**src/rtl/series_dispatcher_pkg.sv**
```systemverilog
// Shared definitions for the series-evaluation dispatcher and engine.
//   SERIES_W     : operand/result width used by dispatcher and engine
//   disp_state_t : dispatcher job FSM states
package series_pkg;

  localparam int unsigned SERIES_W = 16;

  typedef enum logic [2:0] {
    S_IDLE,
    S_LAUNCH,
    S_GUARD,
    S_WAIT,
    S_CAPTURE
  } disp_state_t;

endpackage

```
**src/rtl/series_dispatcher_if.sv**
```systemverilog
// Valid/ready stream carrying one W-bit word per handshake.
//   valid : producer has a word on data
//   ready : consumer takes the word when valid && ready
//   data  : W-bit payload
// master = producer side, slave = consumer side.
interface series_stream_if
  import series_pkg::*;
#(
  parameter int unsigned W = SERIES_W
);

  logic         valid;
  logic         ready;
  logic [W-1:0] data;

  modport master (output valid, output data, input  ready);
  modport slave  (input  valid, input  data, output ready);

endinterface

```
**src/rtl/series_dispatcher_fifo.sv**
```systemverilog
// Synchronous result FIFO.
//   clk, rst_n : clock, asynchronous active-low reset (empties FIFO, clears storage)
//   wr_en      : write wr_data (ignored when full)
//   full       : no free entries
//   free_cnt   : number of free entries (0..DEPTH)
//   rd_en      : pop the head (ignored when empty)
//   rd_data    : current head entry
//   empty      : no stored entries
module result_fifo #(
  parameter int unsigned W     = 16,
  parameter int unsigned DEPTH = 4
) (
  input  logic                     clk,
  input  logic                     rst_n,
  input  logic                     wr_en,
  input  logic [W-1:0]             wr_data,
  output logic                     full,
  output logic [$clog2(DEPTH):0]   free_cnt,
  input  logic                     rd_en,
  output logic [W-1:0]             rd_data,
  output logic                     empty
);

  localparam int unsigned AW = $clog2(DEPTH);

  logic [AW:0]  wptr_q, rptr_q;
  logic [AW:0]  count;
  logic [W-1:0] mem_q [DEPTH];
  logic         do_wr, do_rd;

  // Pointers carry one extra bit so full and empty are distinguishable.
  always_comb begin
    count    = wptr_q - rptr_q;
    full     = (count == (AW+1)'(DEPTH));
    empty    = (count == '0);
    free_cnt = (AW+1)'(DEPTH) - count;
    do_wr    = wr_en && !full;
    do_rd    = rd_en && !empty;
    rd_data  = mem_q[rptr_q[AW-1:0]];
  end

  always_ff @(posedge clk or negedge rst_n) begin
    if (!rst_n) begin
      wptr_q <= '0;
      rptr_q <= '0;
      for (int unsigned i = 0; i < DEPTH; i++) mem_q[i] <= '0;
    end else begin
      if (do_wr) begin
        mem_q[wptr_q[AW-1:0]] <= wr_data;
        wptr_q                <= wptr_q + (AW+1)'(1);
      end
      if (do_rd) rptr_q <= rptr_q + (AW+1)'(1);
    end
  end

endmodule

```
**src/rtl/series_dispatcher.sv**
```systemverilog
// Dispatcher wrapping the series-evaluation engine.
//   clk, rst_n  : clock, asynchronous active-low reset
//   in_s        : operand stream (slave); one engine job per accepted word
//   out_m       : result stream (master) fed from the result FIFO head
//   eng_x       : operand held to the engine for the whole job
//   eng_start   : one-cycle start pulse per job
//   eng_done    : raw engine done flag (may be high outside a job)
//   eng_result  : engine answer, captured when a qualified done is seen
//   busy        : job FSM not idle
//   timeout_err : sticky, set when a job is aborted for lack of done
//   jobs_done   : results written to the FIFO, wraps at 8 bits
module series_dispatcher
  import series_pkg::*;
#(
  parameter int unsigned W       = SERIES_W,
  parameter int unsigned DEPTH   = 4,
  parameter int unsigned MIN_LAT = 4,
  parameter int unsigned TIMEOUT = 64
) (
  input  logic                clk,
  input  logic                rst_n,
  series_stream_if.slave      in_s,
  series_stream_if.master     out_m,
  output logic [W-1:0]        eng_x,
  output logic                eng_start,
  input  logic                eng_done,
  input  logic [W-1:0]        eng_result,
  output logic                busy,
  output logic                timeout_err,
  output logic [7:0]          jobs_done
);

  localparam int unsigned LW = $clog2(TIMEOUT);
  localparam int unsigned AW = $clog2(DEPTH);

  disp_state_t   state_q;
  logic [LW-1:0] lat_q, lat_d;
  logic [W-1:0]  eng_x_q;
  logic          eng_start_q;
  logic          timeout_err_q;
  logic [7:0]    jobs_q;
  logic          run_q;

  logic          accept;
  logic          fifo_wr;
  logic          fifo_full;
  logic          fifo_empty;
  logic [AW:0]   fifo_free;

  // Only one job is ever in flight and it is accepted only with a free slot,
  // so the capture write always finds room; the full gate is belt-and-braces.
  always_comb begin
    lat_d   = lat_q + LW'(1);
    accept  = in_s.valid && in_s.ready;
    fifo_wr = (state_q == S_CAPTURE) && !fifo_full;
  end

  // run_q keeps in_ready low while reset is asserted.
  assign in_s.ready  = run_q && (state_q == S_IDLE) && (fifo_free != '0);
  assign eng_x       = eng_x_q;
  assign eng_start   = eng_start_q;
  assign busy        = (state_q != S_IDLE);
  assign timeout_err = timeout_err_q;
  assign jobs_done   = jobs_q;

  always_ff @(posedge clk or negedge rst_n) begin
    if (!rst_n) begin
      state_q       <= S_IDLE;
      lat_q         <= '0;
      eng_x_q       <= '0;
      eng_start_q   <= 1'b0;
      timeout_err_q <= 1'b0;
      jobs_q        <= '0;
      run_q         <= 1'b0;
    end else begin
      run_q <= 1'b1;
      case (state_q)
        S_IDLE: begin
          if (accept) begin
            eng_x_q     <= in_s.data;
            lat_q       <= '0;
            eng_start_q <= 1'b1;
            state_q     <= S_LAUNCH;
          end
        end
        S_LAUNCH: begin
          eng_start_q <= 1'b0;
          state_q     <= S_GUARD;
        end
        // Comparisons use the incremented count so done is trusted from
        // MIN_LAT cycles after the start pulse.
        S_GUARD: begin
          lat_q <= lat_d;
          if (lat_d == LW'(MIN_LAT - 1)) state_q <= S_WAIT;
        end
        S_WAIT: begin
          lat_q <= lat_d;
          if (eng_done) begin
            state_q <= S_CAPTURE;
          end else if (lat_d == LW'(TIMEOUT - 1)) begin
            timeout_err_q <= 1'b1;
            state_q       <= S_IDLE;
          end
        end
        S_CAPTURE: begin
          jobs_q  <= jobs_q + 8'd1;
          state_q <= S_IDLE;
        end
        default: state_q <= S_IDLE;
      endcase
    end
  end

  result_fifo #(
    .W     (W),
    .DEPTH (DEPTH)
  ) u_fifo (
    .clk      (clk),
    .rst_n    (rst_n),
    .wr_en    (fifo_wr),
    .wr_data  (eng_result),
    .full     (fifo_full),
    .free_cnt (fifo_free),
    .rd_en    (out_m.ready),
    .rd_data  (out_m.data),
    .empty    (fifo_empty)
  );

  assign out_m.valid = !fifo_empty;

endmodule

```
**src/flat_wrapper.sv**
```systemverilog
// flat-port wrapper written by rule: the top's interface ports become plain ports
module series_dispatcher_flat import series_pkg::*;
#(
  parameter int unsigned W       = SERIES_W,
  parameter int unsigned DEPTH   = 4,
  parameter int unsigned MIN_LAT = 4,
  parameter int unsigned TIMEOUT = 64
)
  (clk, rst_n, eng_x, eng_start, eng_done, eng_result, busy, timeout_err, jobs_done, in_s_valid, in_s_data, in_s_ready, out_m_valid, out_m_data, out_m_ready);
  series_stream_if #(.W(W)) in_s_i ();
  series_stream_if #(.W(W)) out_m_i ();
  input  logic clk;
  input  logic rst_n;
  output logic [W-1:0] eng_x;
  output logic eng_start;
  input  logic eng_done;
  input  logic [W-1:0] eng_result;
  output logic busy;
  output logic timeout_err;
  output logic [7:0] jobs_done;
  input wire logic [$bits(in_s_i.valid)-1:0] in_s_valid;
  input wire logic [$bits(in_s_i.data)-1:0] in_s_data;
  output wire logic [$bits(in_s_i.ready)-1:0] in_s_ready;
  output wire logic [$bits(out_m_i.valid)-1:0] out_m_valid;
  output wire logic [$bits(out_m_i.data)-1:0] out_m_data;
  input wire logic [$bits(out_m_i.ready)-1:0] out_m_ready;
  assign in_s_i.valid = in_s_valid;
  assign in_s_i.data = in_s_data;
  assign in_s_ready = in_s_i.ready;
  assign out_m_valid = out_m_i.valid;
  assign out_m_data = out_m_i.data;
  assign out_m_i.ready = out_m_ready;
  series_dispatcher #(.W(W), .DEPTH(DEPTH), .MIN_LAT(MIN_LAT), .TIMEOUT(TIMEOUT)) u_core (.clk(clk), .rst_n(rst_n), .in_s(in_s_i), .out_m(out_m_i), .eng_x(eng_x), .eng_start(eng_start), .eng_done(eng_done), .eng_result(eng_result), .busy(busy), .timeout_err(timeout_err), .jobs_done(jobs_done));
endmodule
```
**config.mk**
```make
export PLATFORM = asap7
export DESIGN_NAME = series_dispatcher_flat
export DESIGN_NICKNAME = d
export VERILOG_FILES = /design/src/rtl/series_dispatcher_pkg.sv /design/src/rtl/series_dispatcher_if.sv /design/src/rtl/series_dispatcher_fifo.sv /design/src/rtl/series_dispatcher.sv /design/src/flat_wrapper.sv
export SDC_FILE = /design/constraint.sdc
export NUM_CORES = 1
export LEC_CHECK = 0
export ABC_AREA = 1
export BUFFER_PORTS_ARGS = -buffer_cell BUFx2_ASAP7_75t_R
export CORE_MARGIN = 2.5
export CORE_UTILIZATION = 53
export CORNER = BC
export DETAILED_ROUTE_END_ITERATION = 12
export GPL_TIMING_DRIVEN = 0
export PLACE_DENSITY = 0.79
export REMOVE_ABC_BUFFERS = 1
export SYNTH_ARGS = -nofsm -noshare
export SYNTH_HDL_FRONTEND = slang
export SYNTH_SLANG_ARGS = --single-unit
export TNS_END_PERCENT = 10
```
**constraint.sdc**
```tcl
# times in ps, capacitances in fF
create_clock -name clk -period 220 [get_ports clk]
set_input_delay 22 -clock clk [delete_from_list [all_inputs] [get_ports clk]]
set_output_delay 22 -clock clk [all_outputs]
set_load 3 [all_outputs]
```
# Word-level counts from Yosys, hierarchy flattened
# Cells that the tools add are included.
# word_totals
reg_bits	106
input_bits	37
output_inout_bits	45
wordCells	71
# op_classes
n_addsub	6
order_cmp	3
eq_ne	10
muxes	15
bitwise	3
reduce_logical	21
# op_table
op	n
$bwmux 64	1
$mux 16	3
$bmux 16 s2	1
$demux 16 s2	1
$mux 3	4
$pmux 3 s4	1
$pmux 6 s2	1
$add 8x1->8 const B	1
$logic_and 1x1->1	7
$add 3x1->3 const B	2
$add 6x1->6 const B	1
$eq 3x2->1 const B	2
$eq 3x3->1 const B	2
$eq 6x2->1 const B	1
$eq 6x6->1 const B	1
$ge 3x3->1 const B	2
$logic_not 3->1	2
$mux 6	1
$not 2->3	2
$reduce_and 2->1	3
$reduce_and 3->1	2
$reduce_bool 3->1	2
$ne 2x1->1 const B	2
$reduce_bool 2->1	2
10 further kinds	11

# Depth between registers and ports, before layout
# Gate-level depths: netlist of run 1.
# depth
ltp_word	7
mapped_depth	10

# By module
# Synthesis of run 1 repeated with hierarchy kept, for this count alone.
# unflattened
cells_unflattened	667
area_unflattened_um2	99.552
# modules_own_cells
module	instances	cells_each	area_per_inst_um2	seq_area_each_um2
result_fifo	1	475	72.317	26.536
series_dispatcher	1	192	27.235	13.647

# Least setup slack after synthesis of run 1
# No wires, ideal clock.
# synth_timing
path_kind	reg2reg
start	register u_core.u_fifo.wptr_q[0]
end	register u_core.u_fifo.mem_q[10] (netlist bit)
setup_time_ps	15.2
arrival_time_ps	209.4
t_required_ps	204.8
slack_ps	-4.7
stages_incl_launch_ff	10
path_buffers	1
synth_period_minus_slack_ps	224.7
path_cell_list	DFFASRHQNx1 INVx2 NOR2x1 NOR2x1 AND4x2 NOR2x2 NAND2x2 BUFx3 NAND2x1 OAI21x1
# synth_between
elab_chain_len	6
# synth_lines
item	line	text
start: declaration	series_dispatcher_fifo.sv:26	logic [AW:0] wptr_q, rptr_q;
start signal: assignment	series_dispatcher_fifo.sv:50	wptr_q <= wptr_q + (AW+1)'(1);
$not 2->3 (not written as such)	series_dispatcher_fifo.sv:49	mem_q[wptr_q[AW-1:0]] <= wr_data;
$ge 3x3->1 (not written as such) or $lt 3x1->1 (tied branches)	series_dispatcher_fifo.sv:49	
$logic_and 1x1->1 (not written as such)	series_dispatcher_fifo.sv:49	
$mux 16 (not written as such)	series_dispatcher_fifo.sv:49	
$demux 16 s2	series_dispatcher_fifo.sv:49	
$bwmux 64	series_dispatcher_fifo.sv:49	
end signal: indexed assignment	series_dispatcher_fifo.sv:49	
end: declaration	series_dispatcher_fifo.sv:28	logic [W-1:0] mem_q [DEPTH];
# Several ways; a longest one is shown, not always the timed one.
# A chain may end at the register's enable or synchronous reset.

# Worst setup path in the final report of run 1
# layout_timing
start	register u_core.u_fifo.wptr_q[1]
end	register u_core.u_fifo.wptr_q[2]
# layout_between
elab_chain_len	5
# layout_lines
item	line	text
$sub 3x3->3	series_dispatcher_fifo.sv:33	count = wptr_q - rptr_q;
$eq 3x3->1	series_dispatcher_fifo.sv:34	full = (count == (AW+1)'(DEPTH));
$logic_not 1->1	series_dispatcher_fifo.sv:37, series_dispatcher.sv:55	
$logic_and 1x1->1	series_dispatcher.sv:55	fifo_wr = (state_q == S_CAPTURE) && !fifo_full;
$logic_and 1x1->1	series_dispatcher_fifo.sv:37	do_wr = wr_en && !full;
# Several ways; a longest one is shown, not always the timed one.

==> reports/summary.txt, run 1 <==
Outcome -> finished with violations
Failing checks -> negative setup slack
R2r endpoint -> u_core.u_fifo.wptr_q[2]
Post-synth top cells -> INVx1, DFFASRHQNx1, OAI21x1
1st-pass router iterations -> 4
Vias -> 6,404
Worst path arrival time -> 280 ps
Clock buffer depth -> 2
Final Max Tran Viols -> 0
Setup Skew -> 3.80 ps
Distinct cells, synth -> 27
Final Hold Vio Count -> 0
Top cell type's share of synthesized area -> 0.464
First DRT Iteration DRCs -> 184
Post-Synthesis Cell Area -> 86.7 um^2
Util after Layout -> 0.699
Cell Rows -> 46
Rel. slew slack -> 0.616
Die height -> 17.8 um
R2R cell count -> 10
First-pass GRT wire length -> 3170 um
CP Launch Type -> flip-flop
Count leader, synth -> INVx1
Port Buffers -> 81
Tmin final -> 243 ps
Core ar. -> 158 um^2
RR Startpoint -> u_core.u_fifo.wptr_q[1]
Pin count of the biggest net entering global routing -> 41
Drt wl/cell -> 2.10 um
Setup TNS -> -1389 ps
Nets -> 917
Area growth syn-to-layout -> 27.6%
Seq cells post-synth -> 106
Fin crit share -> 1.10
Crit path from -> u_core.u_fifo.wptr_q[1]
Worst Hold Path Cells -> 4
Crit path setup slack, layout -> -22.9 ps
R2r setup slk -> -23 ps
Fill count -> 693
Synth Flop Type -> DFFASRHQNx1
ANT nets after route -> 0
Final WL -> 2050 um
CP Capture Type -> flip-flop
Vias in the first global route -> 6,073
Leakage -> 57.5 nW
H-tree depth -> 3
Layout cell share with drive strength beyond 1 -> 0.305
Root Buffer -> BUFx4
Worst VDD drop -> 9160 uV
Hold crit path type -> input port to flip-flop
TritonCTS clock tree -> built
GPL Wtd Cong -> 0.538
Clock-pin transition on the worst setup and hold timing paths -> 21 ps
Clock latency on the worst-skew pair -> 50 ps
Synth top area cells -> DFFASRHQNx1, OAI21x1, NAND2x1
Setup CP Type -> flip-flop to flip-flop
Die area -> 316 um^2
Remaining global-route overflow -> 0
Count of final setup violators -> 108
DP HPWL -> 1200 um
Max Clk Rate -> 4120 MHz
Worst EP required -> 257 ps
# diodes -> 0
Synth area leader -> DFFASRHQNx1
Post-synthesis sequential area ratio -> 0.464
Hold Path Origin -> eng_result[11]
Worst-Margin Slew -> 123 ps
WHS Endpoint -> u_core.u_fifo.mem_q[27]
Yosys warns -> 1
Gr usage total -> 0.0773
DRC Markers -> 0
Avg Inst Size Synth -> 0.142 um^2
CTS Buf Count -> 9
Num ports -> 82
Power density over cell area -> 35,200 mW/mm^2
Sink Count -> 106
Asr flop ratio synth -> 1.00
Via density -> 6.57
Initial Util -> 0.548
Syn Inst Count -> 611
Die span in x -> 17.8 um
Max_cap viols -> 0
CP Max Fanout -> 6
RSZ-0062 raised after global routing -> true
stage by stage:
stage	cells	instance area, um^2	power, W	hold slack, ps	setup WS, ps
6_report	974	111	0.00389	1.33	-22.9
3_5_place_dp	860	98.2	0.00326	36.0	-239
2_1_floorplan	683	88.5	0.00280	5.10	-277
4_1_cts	967	109	0.00386	1.19	-14.1
5_1_grt	974	111	0.00402	-0.508	-24.8
3_3_place_gp	856	97.1	0.00328	35.6	-347
layout make-up:
cell class	count	area (um^2)	share of cell area
inverter	130	5.98	0.0540
tap	92	2.68	0.0242
sequential	106	40.2	0.363
clock inverter	3	0.233	0.00211
tie	107	4.68	0.0423
timing repair buffer	178	15.8	0.143
clock buffer	10	0.991	0.00896
timing repair inverter	4	0.452	0.00408
multi-input combinational	344	39.6	0.358
what timing repair did:
item                                   4_1_cts  5_1_grt
pin swaps                                   27       18
setup endpoints to repair                  113      108
cloned                                       8        1
setup buffers                               34        6
endpoints found under the hold margin      115        1
resized for setup                           54       16
hold buffers                                52        1
state kept, by name, indices dropped and copies added (netlist names):
name and cells:
u_core.state_q 3, u_core.u_fifo.mem_q 64, u_core.timeout_err 1, u_core.u_fifo.wptr_q 3
u_core.jobs_done 8, u_core.eng_x 16, u_core.run_q 1, u_core.u_fifo.rptr_q 3
u_core.lat_q 6, u_core.eng_start 1
critical path, stage by stage (launching register included):
cell and delay (ps):
DFFASRHQNx1 50, BUFx3 22, INVx8 6, NOR2x2 7, NOR2x1 9, AND4x2 35, BUFx6f 17, NOR2x2 17
NAND2x2 23, BUFx3 17, XOR2x2 23
layout by cell type, fill, tap and decap left out, drive strengths merged:
cell type / n
AOI21: 3
BUF: 188
AND4: 1
AO21: 20
AND2: 2
NOR3: 5
AO221: 16
INV: 137
NOR2: 41
OR4: 3
AND3: 9
TIEHI: 107
NAND2: 81
DFFASRHQN: 106
AND5: 1
XOR2: 15
NAND3: 35
OA21: 33
OAI21: 79
power by group:
part / switching, W / internal, W / total [W]
clock: 0.000234 / 0.000112 / 0.000346
sequential: 0.000166 / 0.00110 / 0.00127
combinational: 0.00128 / 0.000996 / 0.00228
total: 0.00168 / 0.00221 / 0.00389
layer usage:
layer | up-vias | GRT usage | routed length [um]
M7 | - | 0 | 0
M1 | 2339 | - | -
M3 | 520 | 0.167 | 1060
M4 | 52 | 0.0323 | 315
M6 | 0 | 0 | 0
M5 | 2 | 0.0174 | 49
M2 | 3491 | 0.158 | 621
worst max path at each step:
stage / endpoint / slack, ps / cells after the start
final: u_core.u_fifo.wptr_q[2] / -23 / 10
after global routing: u_core.u_fifo.wptr_q[2] / -25 / 10
after CTS: u_core.u_fifo.mem_q[4] / -14 / 11
after detailed placement: u_core.u_fifo.mem_q[62] / -239 / 8
after global placement: u_core.u_fifo.mem_q[30] / -347 / 8
after floorplan: u_core.u_fifo.mem_q[16] / -277 / 8
cell families after synthesis:
group	synth area share
flops	0.464
buf+inv	0.0997
simple gates	0.212
other cells	0.000505
xor+xnor	0.0277
compound gates	0.196
Note: power is estimated with default switching activity, not from simulation.
==> run 2, diff against run 1 <==
CAP_MARGIN = 0   (was not set)
CORE_UTILIZATION = 55   (was 53)
CTS_BUF_LIST = BUFx8_ASAP7_75t_R   (was not set)
PLACE_DENSITY = 0.82   (was 0.79)
==> run 2 against run 1 <==
The flow still finishes with violations (negative setup slack). Cell area fell by 0.91%. Clock skew fell by 0.47 ps. Via count rose by 0.86%. Critical endpoint is now u_core.u_fifo.mem_q[41]. Critical path type unchanged. Register-to-register slack got worse by 9 ps. Cell count fell by 2.6%.
==> reports/summary.txt, run 2 (same netlist as run 1, synthesis figures left out) <==
Outcome -> finished with violations
Failing checks -> negative setup slack
Worst-Margin Slew -> 108 ps (-14.8 ps)
Crit path setup slack, layout -> -31.6 ps (-8.64 ps)
DRT M2 WL -> 605 um (-2.6%)
Wire length on M4 -> 269 um (-15%)
CP peak stage delay -> 54 ps (+4 ps)
Max_cap viols -> 0 (unchanged)
Util after Layout -> 0.723 (+0.0244)
Drt wl/cell -> 2.17 um (+3.0%)
Worst Hold Path Cells -> 3 (-1)
Worst EP required -> 248 ps (-9 ps)
CP Capture Type -> flip-flop
Layout cell share with drive strength beyond 1 -> 0.282 (-0.0233)
CTS Buf Count -> 9 (unchanged)
Tmin final -> 252 ps (+8.64 ps)
First DRT Iteration DRCs -> 210 (+14%)
Most frequent cells in the layout -> INVx1, TIEHIx1, DFFASRHQNx1
DRC Markers -> 0 (unchanged)
Port Buffers -> 81 (unchanged)
Crit-path slowest cell -> DFFASRHQNx1
Num ports -> 82 (unchanged)
CP Max Fanout -> 5 (-1)
Cell Rows -> 45 (-2.2%)
Area after DPL -> 98.5 um^2 (+0.39%)
Area growth syn-to-layout -> 26.5%
Clock buffer depth -> 2 (unchanged)
Most common cell after layout, fill and taps aside -> INVx1
First-pass GRT wire length -> 3170 um (unchanged)
Setup CP Type -> flip-flop to flip-flop
R2r endpoint -> u_core.u_fifo.mem_q[41]
Setup TNS -> -2118 ps (-730 ps)
CP Launch Type -> flip-flop
Root Buffer -> BUFx8
GPL Wtd Cong -> 0.555 (+3.3%)
Via density -> 6.81 (+3.5%)
Max Clk Rate -> 3970 MHz (-3.4%)
Worst path cell trace -> BUFx16f > CKINVDCx16 > NOR2x2 > NOR2x1 > AND4x2 > BUFx6f > NOR2x2 > BUFx6f > NAND2x2 > BUFx4f > NAND2x1 > OAI21x1
# diodes -> 0 (unchanged)
Initial Util -> 0.572 (+0.0243)
Final WL -> 2060 um (+0.34%)
Final instance area -> 110 um^2 (-0.91%)
Top sig layer -> M5
TritonCTS clock tree -> built
Pin count of the biggest net entering global routing -> 34 (-17%)
Vias in the first global route -> 6,015 (-0.96%)
Hold crit path type -> input port to flip-flop
1st-pass router iterations -> 4 (unchanged)
H-tree depth -> 3 (unchanged)
Core ar. -> 152 um^2 (-4.2%)
R2r setup slk -> -32 ps (-9 ps)
Die area -> 308 um^2 (-2.6%)
WHS Endpoint -> u_core.eng_x[8]
M3 WL post-DR -> 1090 um (+2.1%)
Die span in x -> 17.6 um (-1.3%)
Top reg by flops -> u_core.u_fifo.mem_q
R2R cell count -> 12 (+2)
Power density over cell area -> 36,500 mW/mm^2 (+3.9%)
Worst VDD drop -> 9070 uV (-0.91%)
Final Hold Vio Count -> 0 (unchanged)
Clock latency on the worst-skew pair -> 43 ps (-7 ps)
Number of flip-flops in the largest register -> 64 (unchanged)
RSZ-0062 raised after global routing -> true
DP HPWL -> 1210 um (+0.53%)
Die height -> 17.6 um (-1.3%)
Sink Count -> 106 (unchanged)
Remaining global-route overflow -> 0 (unchanged)
Leakage -> 56.5 nW (-1.6%)
Rel. slew slack -> 0.662 (+0.0463)
Fin crit share -> 1.14 (+0.0393)
Count of final setup violators -> 108 (unchanged)
Hold Path Origin -> in_s_data[8]
Gr usage total -> 0.0809 (+0.00359)
ANT nets after route -> 0 (unchanged)
Setup Skew -> 3.33 ps (-0.467 ps)
Worst path arrival time -> 279 ps (about the same)
Nets -> 891 (-2.8%)
Clock-pin transition on the worst setup and hold timing paths -> 17 ps (-4 ps)
RR Startpoint -> u_core.u_fifo.wptr_q[1]
Final Max Tran Viols -> 0 (unchanged)
Vias -> 6,459 (+0.86%)
==> run 2: timing repair <==
item / CTS / global route
gates resized for setup: 62 / 7
hold buffers: 35 / 0
setup endpoints to repair: 113 / 111
setup buffers: 31 / 1
cloned: 7 / 1
endpoints found under the hold margin: 80 / 0
pin swaps: 21 / 6
==> run 2: worst max path at each step <==
| stage | to | cells after the start | slack (ps) | from |
|---|---|---|---|---|
| after floorplan | u_core.u_fifo.mem_q[16] | 8 | -277 | u_core.u_fifo.wptr_q[1] |
| after global placement | u_core.u_fifo.mem_q[17] | 8 | -348 | u_core.u_fifo.wptr_q[1] |
| after detailed placement | u_core.u_fifo.mem_q[48] | 10 | -252 | u_core.u_fifo.wptr_q[1] |
| after CTS | in_s_ready | 8 | -21 | u_core.u_fifo.wptr_q[1] |
| after global routing | u_core.u_fifo.mem_q[41] | 12 | -37 | u_core.u_fifo.wptr_q[1] |
| final | u_core.u_fifo.mem_q[41] | 12 | -32 | u_core.u_fifo.wptr_q[1] |
==> run 2: power by group <==
group          switching, W  internal [W]
Clock              0.000274      0.000207
Combinational       0.00127      0.000977
Sequential         0.000171       0.00111
==> run 2: metrics by stage <==
step / power [W] / hold slack, ps / setup WS [ps] / std cells
final: 0.00400 / 1.42 / -31.6 / 949
after CTS: 0.00397 / 0.720 / -20.8 / 947
after floorplan: 0.00280 / 5.10 / -277 / 683
after detailed placement: 0.00326 / 30.1 / -252 / 859
after global placement: 0.00328 / 35.6 / -348 / 854
after global routing: 0.00413 / 0.0233 / -37.4 / 949
==> run 2: layout make-up <==
class	count	area (um^2)
clock buffer	9	1.57
clock inverter	7	0.831
fill	676	41.9
inverter	130	6.27
multi-input combinational	344	39.0
sequential	106	40.2
tap	90	2.62
tie	107	4.68
timing repair buffer	153	14.2
timing repair inverter	3	0.306
==> run 2: per-layer routing <==
layer / vias to the layer above / global-route usage
M7: - / 0
M6: 0 / 0
M5: 0 / 0.0253
M4: 88 / 0.0268
M3: 525 / 0.176
M2: 3552 / 0.163
M1: 2294 / -
==> run 2: worst max-delay path, delay by kind of cell, from the launching register on <==
kind,cells,cell delay (ps)
buffers and inverters,5,85
flip-flops,1,54
AO/OA/AOI/OAI,1,6
AND/OR/NAND/NOR,6,82
==> run 3, diff against run 2 <==
CORE_ASPECT_RATIO = 0.6   (was not set)
==> run 3 against run 2 <==
Combinational power is 2% lower. Via count decreased by 2.9%. Largest power group unchanged. Critical path type is now flip-flop to primary output. The flow still finishes with violations (negative setup slack). Flip-flop and latch count is the same. Utilization shrank 1.4 points.
==> reports/summary.txt, run 3 (same netlist as run 1, synthesis figures left out) <==
Final instance area -> 108 um^2 (-1.2%)
DP HPWL -> 1220 um (+1.4%)
Initial Util -> 0.568 (-0.00383)
Fin crit share -> 1.12 (-0.0279)
Port Buffers -> 81 (unchanged)
H-tree depth -> 3 (unchanged)
Crit path max-delay family -> buffers and inverters
Number of flip-flops in the largest register -> 64 (unchanged)
Final Hold Vio Count -> 0 (unchanged)
Reg power frac -> 0.318 (about the same)
Cell Rows -> 35 (-22%)
Gr usage total -> 0.0761 (-0.00477)
GPL Wtd Cong -> 0.536 (-3.5%)
Power density over cell area -> 36,900 mW/mm^2 (+1.1%)
CP Launch Type -> flip-flop
CP Max Fanout -> 5 (unchanged)
Crit-path slowest cell -> DFFASRHQNx1
Worst path arrival time -> 223 ps (-56 ps)
Sink Count -> 106 (unchanged)
Hold crit path type -> input port to asynchronous set/reset pin
First DRT Iteration DRCs -> 156 (-26%)
Leakage -> 55.6 nW (-1.6%)
RSZ-0062 raised after global routing -> true
CTS Buf Count -> 9 (unchanged)
Most common cell after layout, fill and taps aside -> INVx1
Clock-pin transition on the worst setup and hold timing paths -> 17 ps (about the same)
Int Pwr -> 0.00230 W (+0.57%)
Sw Share -> 0.424 (-0.00407)
Worst path depth -> 8 (-4)
Root Buffer -> BUFx8
1st-pass router iterations -> 4 (unchanged)
Worst VDD drop -> 12,900 uV (+42%)
Num ports -> 82 (unchanged)
Placed insts -> 838 (-2.4%)
Worst EP required -> 198 ps (-50 ps)
Pin count of the biggest net entering global routing -> 43 (+26%)
CP peak stage delay -> 48 ps (-7 ps)
Worst-Margin Slew -> 122 ps (+13.4 ps)
P_sw -> 0.00170 W (-1.1%)
Clock latency on the worst-skew pair -> 43 ps (about the same)
Buf/Inv on CP -> 5 (unchanged)
Core ar. -> 153 um^2 (+0.67%)
Die area -> 312 um^2 (+1.3%)
Layout cell share with drive strength beyond 1 -> 0.282 (about the same)
Area after DPL -> 97.6 um^2 (-0.98%)
Drt wl/cell -> 2.15 um (-0.56%)
Final Max Tran Viols -> 0 (unchanged)
Nets -> 888 (-0.34%)
Max Clk Rate -> 4070 MHz (+2.5%)
Clock buffer depth -> 2 (unchanged)
Count of final setup violators -> 108 (unchanged)
Worst path cell trace -> BUFx12 > BUFx6f > NOR2x2 > INVx2 > AND4x2 > BUFx3 > NOR2x2 > BUFx6f
DRC Markers -> 0 (unchanged)
Via density -> 6.77 (-0.48%)
Outcome -> finished with violations
Crit path setup slack, layout -> -25.4 ps (+6.14 ps)
Setup TNS -> -1698 ps (+421 ps)
Final WL -> 2000 um (-3.0%)
Setup Skew -> 3.63 ps (+0.306 ps)
Max_cap viols -> 0 (unchanged)
Die height -> 14.7 um (-16%)
Vias in the first global route -> 5,861 (-2.6%)
Most frequent cells in the layout -> INVx1, BUFx2, TIEHIx1
Die span in x -> 21.2 um (+21%)
Comb power frac -> 0.551 (-0.010)
Rel. slew slack -> 0.620 (-0.0420)
R2R cell count -> 10 (-2)
Failing checks -> negative setup slack
# diodes -> 0 (unchanged)
ANT nets after route -> 0 (unchanged)
Setup CP Type -> flip-flop to primary output
Top reg by flops -> u_core.u_fifo.mem_q
Vias -> 6,272 (-2.9%)
CP Capture Type -> primary output
Area growth syn-to-layout -> 24.9%
Remaining global-route overflow -> 0 (unchanged)
Clock power share -> 0.131 (+0.011)
TritonCTS clock tree -> built
First-pass GRT wire length -> 3060 um (-3.4%)
Fin cells -> 926 (-2.4%)
Tmin final -> 245 ps (-6.14 ps)
## run 3: worst paths after layout
| kind | startpoint | endpoint | slack (ps) |
|---|---|---|---|
| setup / recovery | u_core.u_fifo.wptr_q[1] | in_s_ready | -25 |
| hold / removal | rst_n | u_core.eng_x[6] | 0.7 |
| setup reg to reg | u_core.u_fifo.wptr_q[1] | u_core.u_fifo.mem_q[57] | -24 |
| hold reg to reg | u_core.eng_start | u_core.eng_start | 40 |
| max in group asynchronous | rst_n | u_core.u_fifo.mem_q[8] | 136 |
| min in group clk | in_s_data[5] | u_core.eng_x[5] | 1 |
## run 3: worst register-to-register path, stage delays in order, from the launching register on
cell and delay, ps:
DFFASRHQNx1 48, BUFx12 24, BUFx6f 17, NOR2x2 9, INVx2 6, AND4x2 33, BUFx3 19, NOR3x2 22
INVx5 28, OAI21x1 14, NAND2x1 10
## run 3: timing repair
| action | CTS | global route |
|---|---|---|
| endpoints found under the setup margin | 113 | 108 |
| hold endpoints to repair | 87 | 0 |
| setup buffers | 28 | 4 |
| cloned | 6 | 0 |
| hold buffers | 34 | 0 |
| pin swaps | 7 | 4 |
| resized for setup | 38 | 6 |
## run 3: power groups by stage
stage / logic [W] / registers, W / clock network, W
2_1_floorplan: 0.00144 / 0.00135 / 0
6_report: 0.00220 / 0.00127 / 0.000525
3_3_place_gp: 0.00184 / 0.00143 / 0
5_1_grt: 0.00230 / 0.00128 / 0.000549
4_1_cts: 0.00217 / 0.00127 / 0.000528
3_5_place_dp: 0.00190 / 0.00136 / 0
## run 3: area by class of cell
class | instances | area, um^2
multi-input combinational | 344 | 39.1
clock buffer | 12 | 2.10
tap | 70 | 2.04
tie | 107 | 4.68
fill | 699 | 44.3
timing repair buffer | 151 | 13.2
sequential | 106 | 40.2
inverter | 130 | 6.28
timing repair inverter | 2 | 0.219
clock inverter | 4 | 0.408
## run 3: through the flow
stage	setup slack [ps]	hold WS (ps)	total power [W]	utilization
after global placement	-353	35.8	0.00327	0.632
after floorplan	-277	5.10	0.00280	-
after global routing	-27.4	0.591	0.00414	0.710
after detailed placement	-237	36.5	0.00326	0.640
final	-25.4	0.728	0.00400	0.710
after CTS	-22.5	1.05	0.00397	0.704
## run 3: layer usage
metal  routed length, um  global-route usage
M6                     0                   0
M4                   271              0.0266
M2                   663               0.169
M7                     0                   0
M5                    91              0.0227
M3                   969               0.153
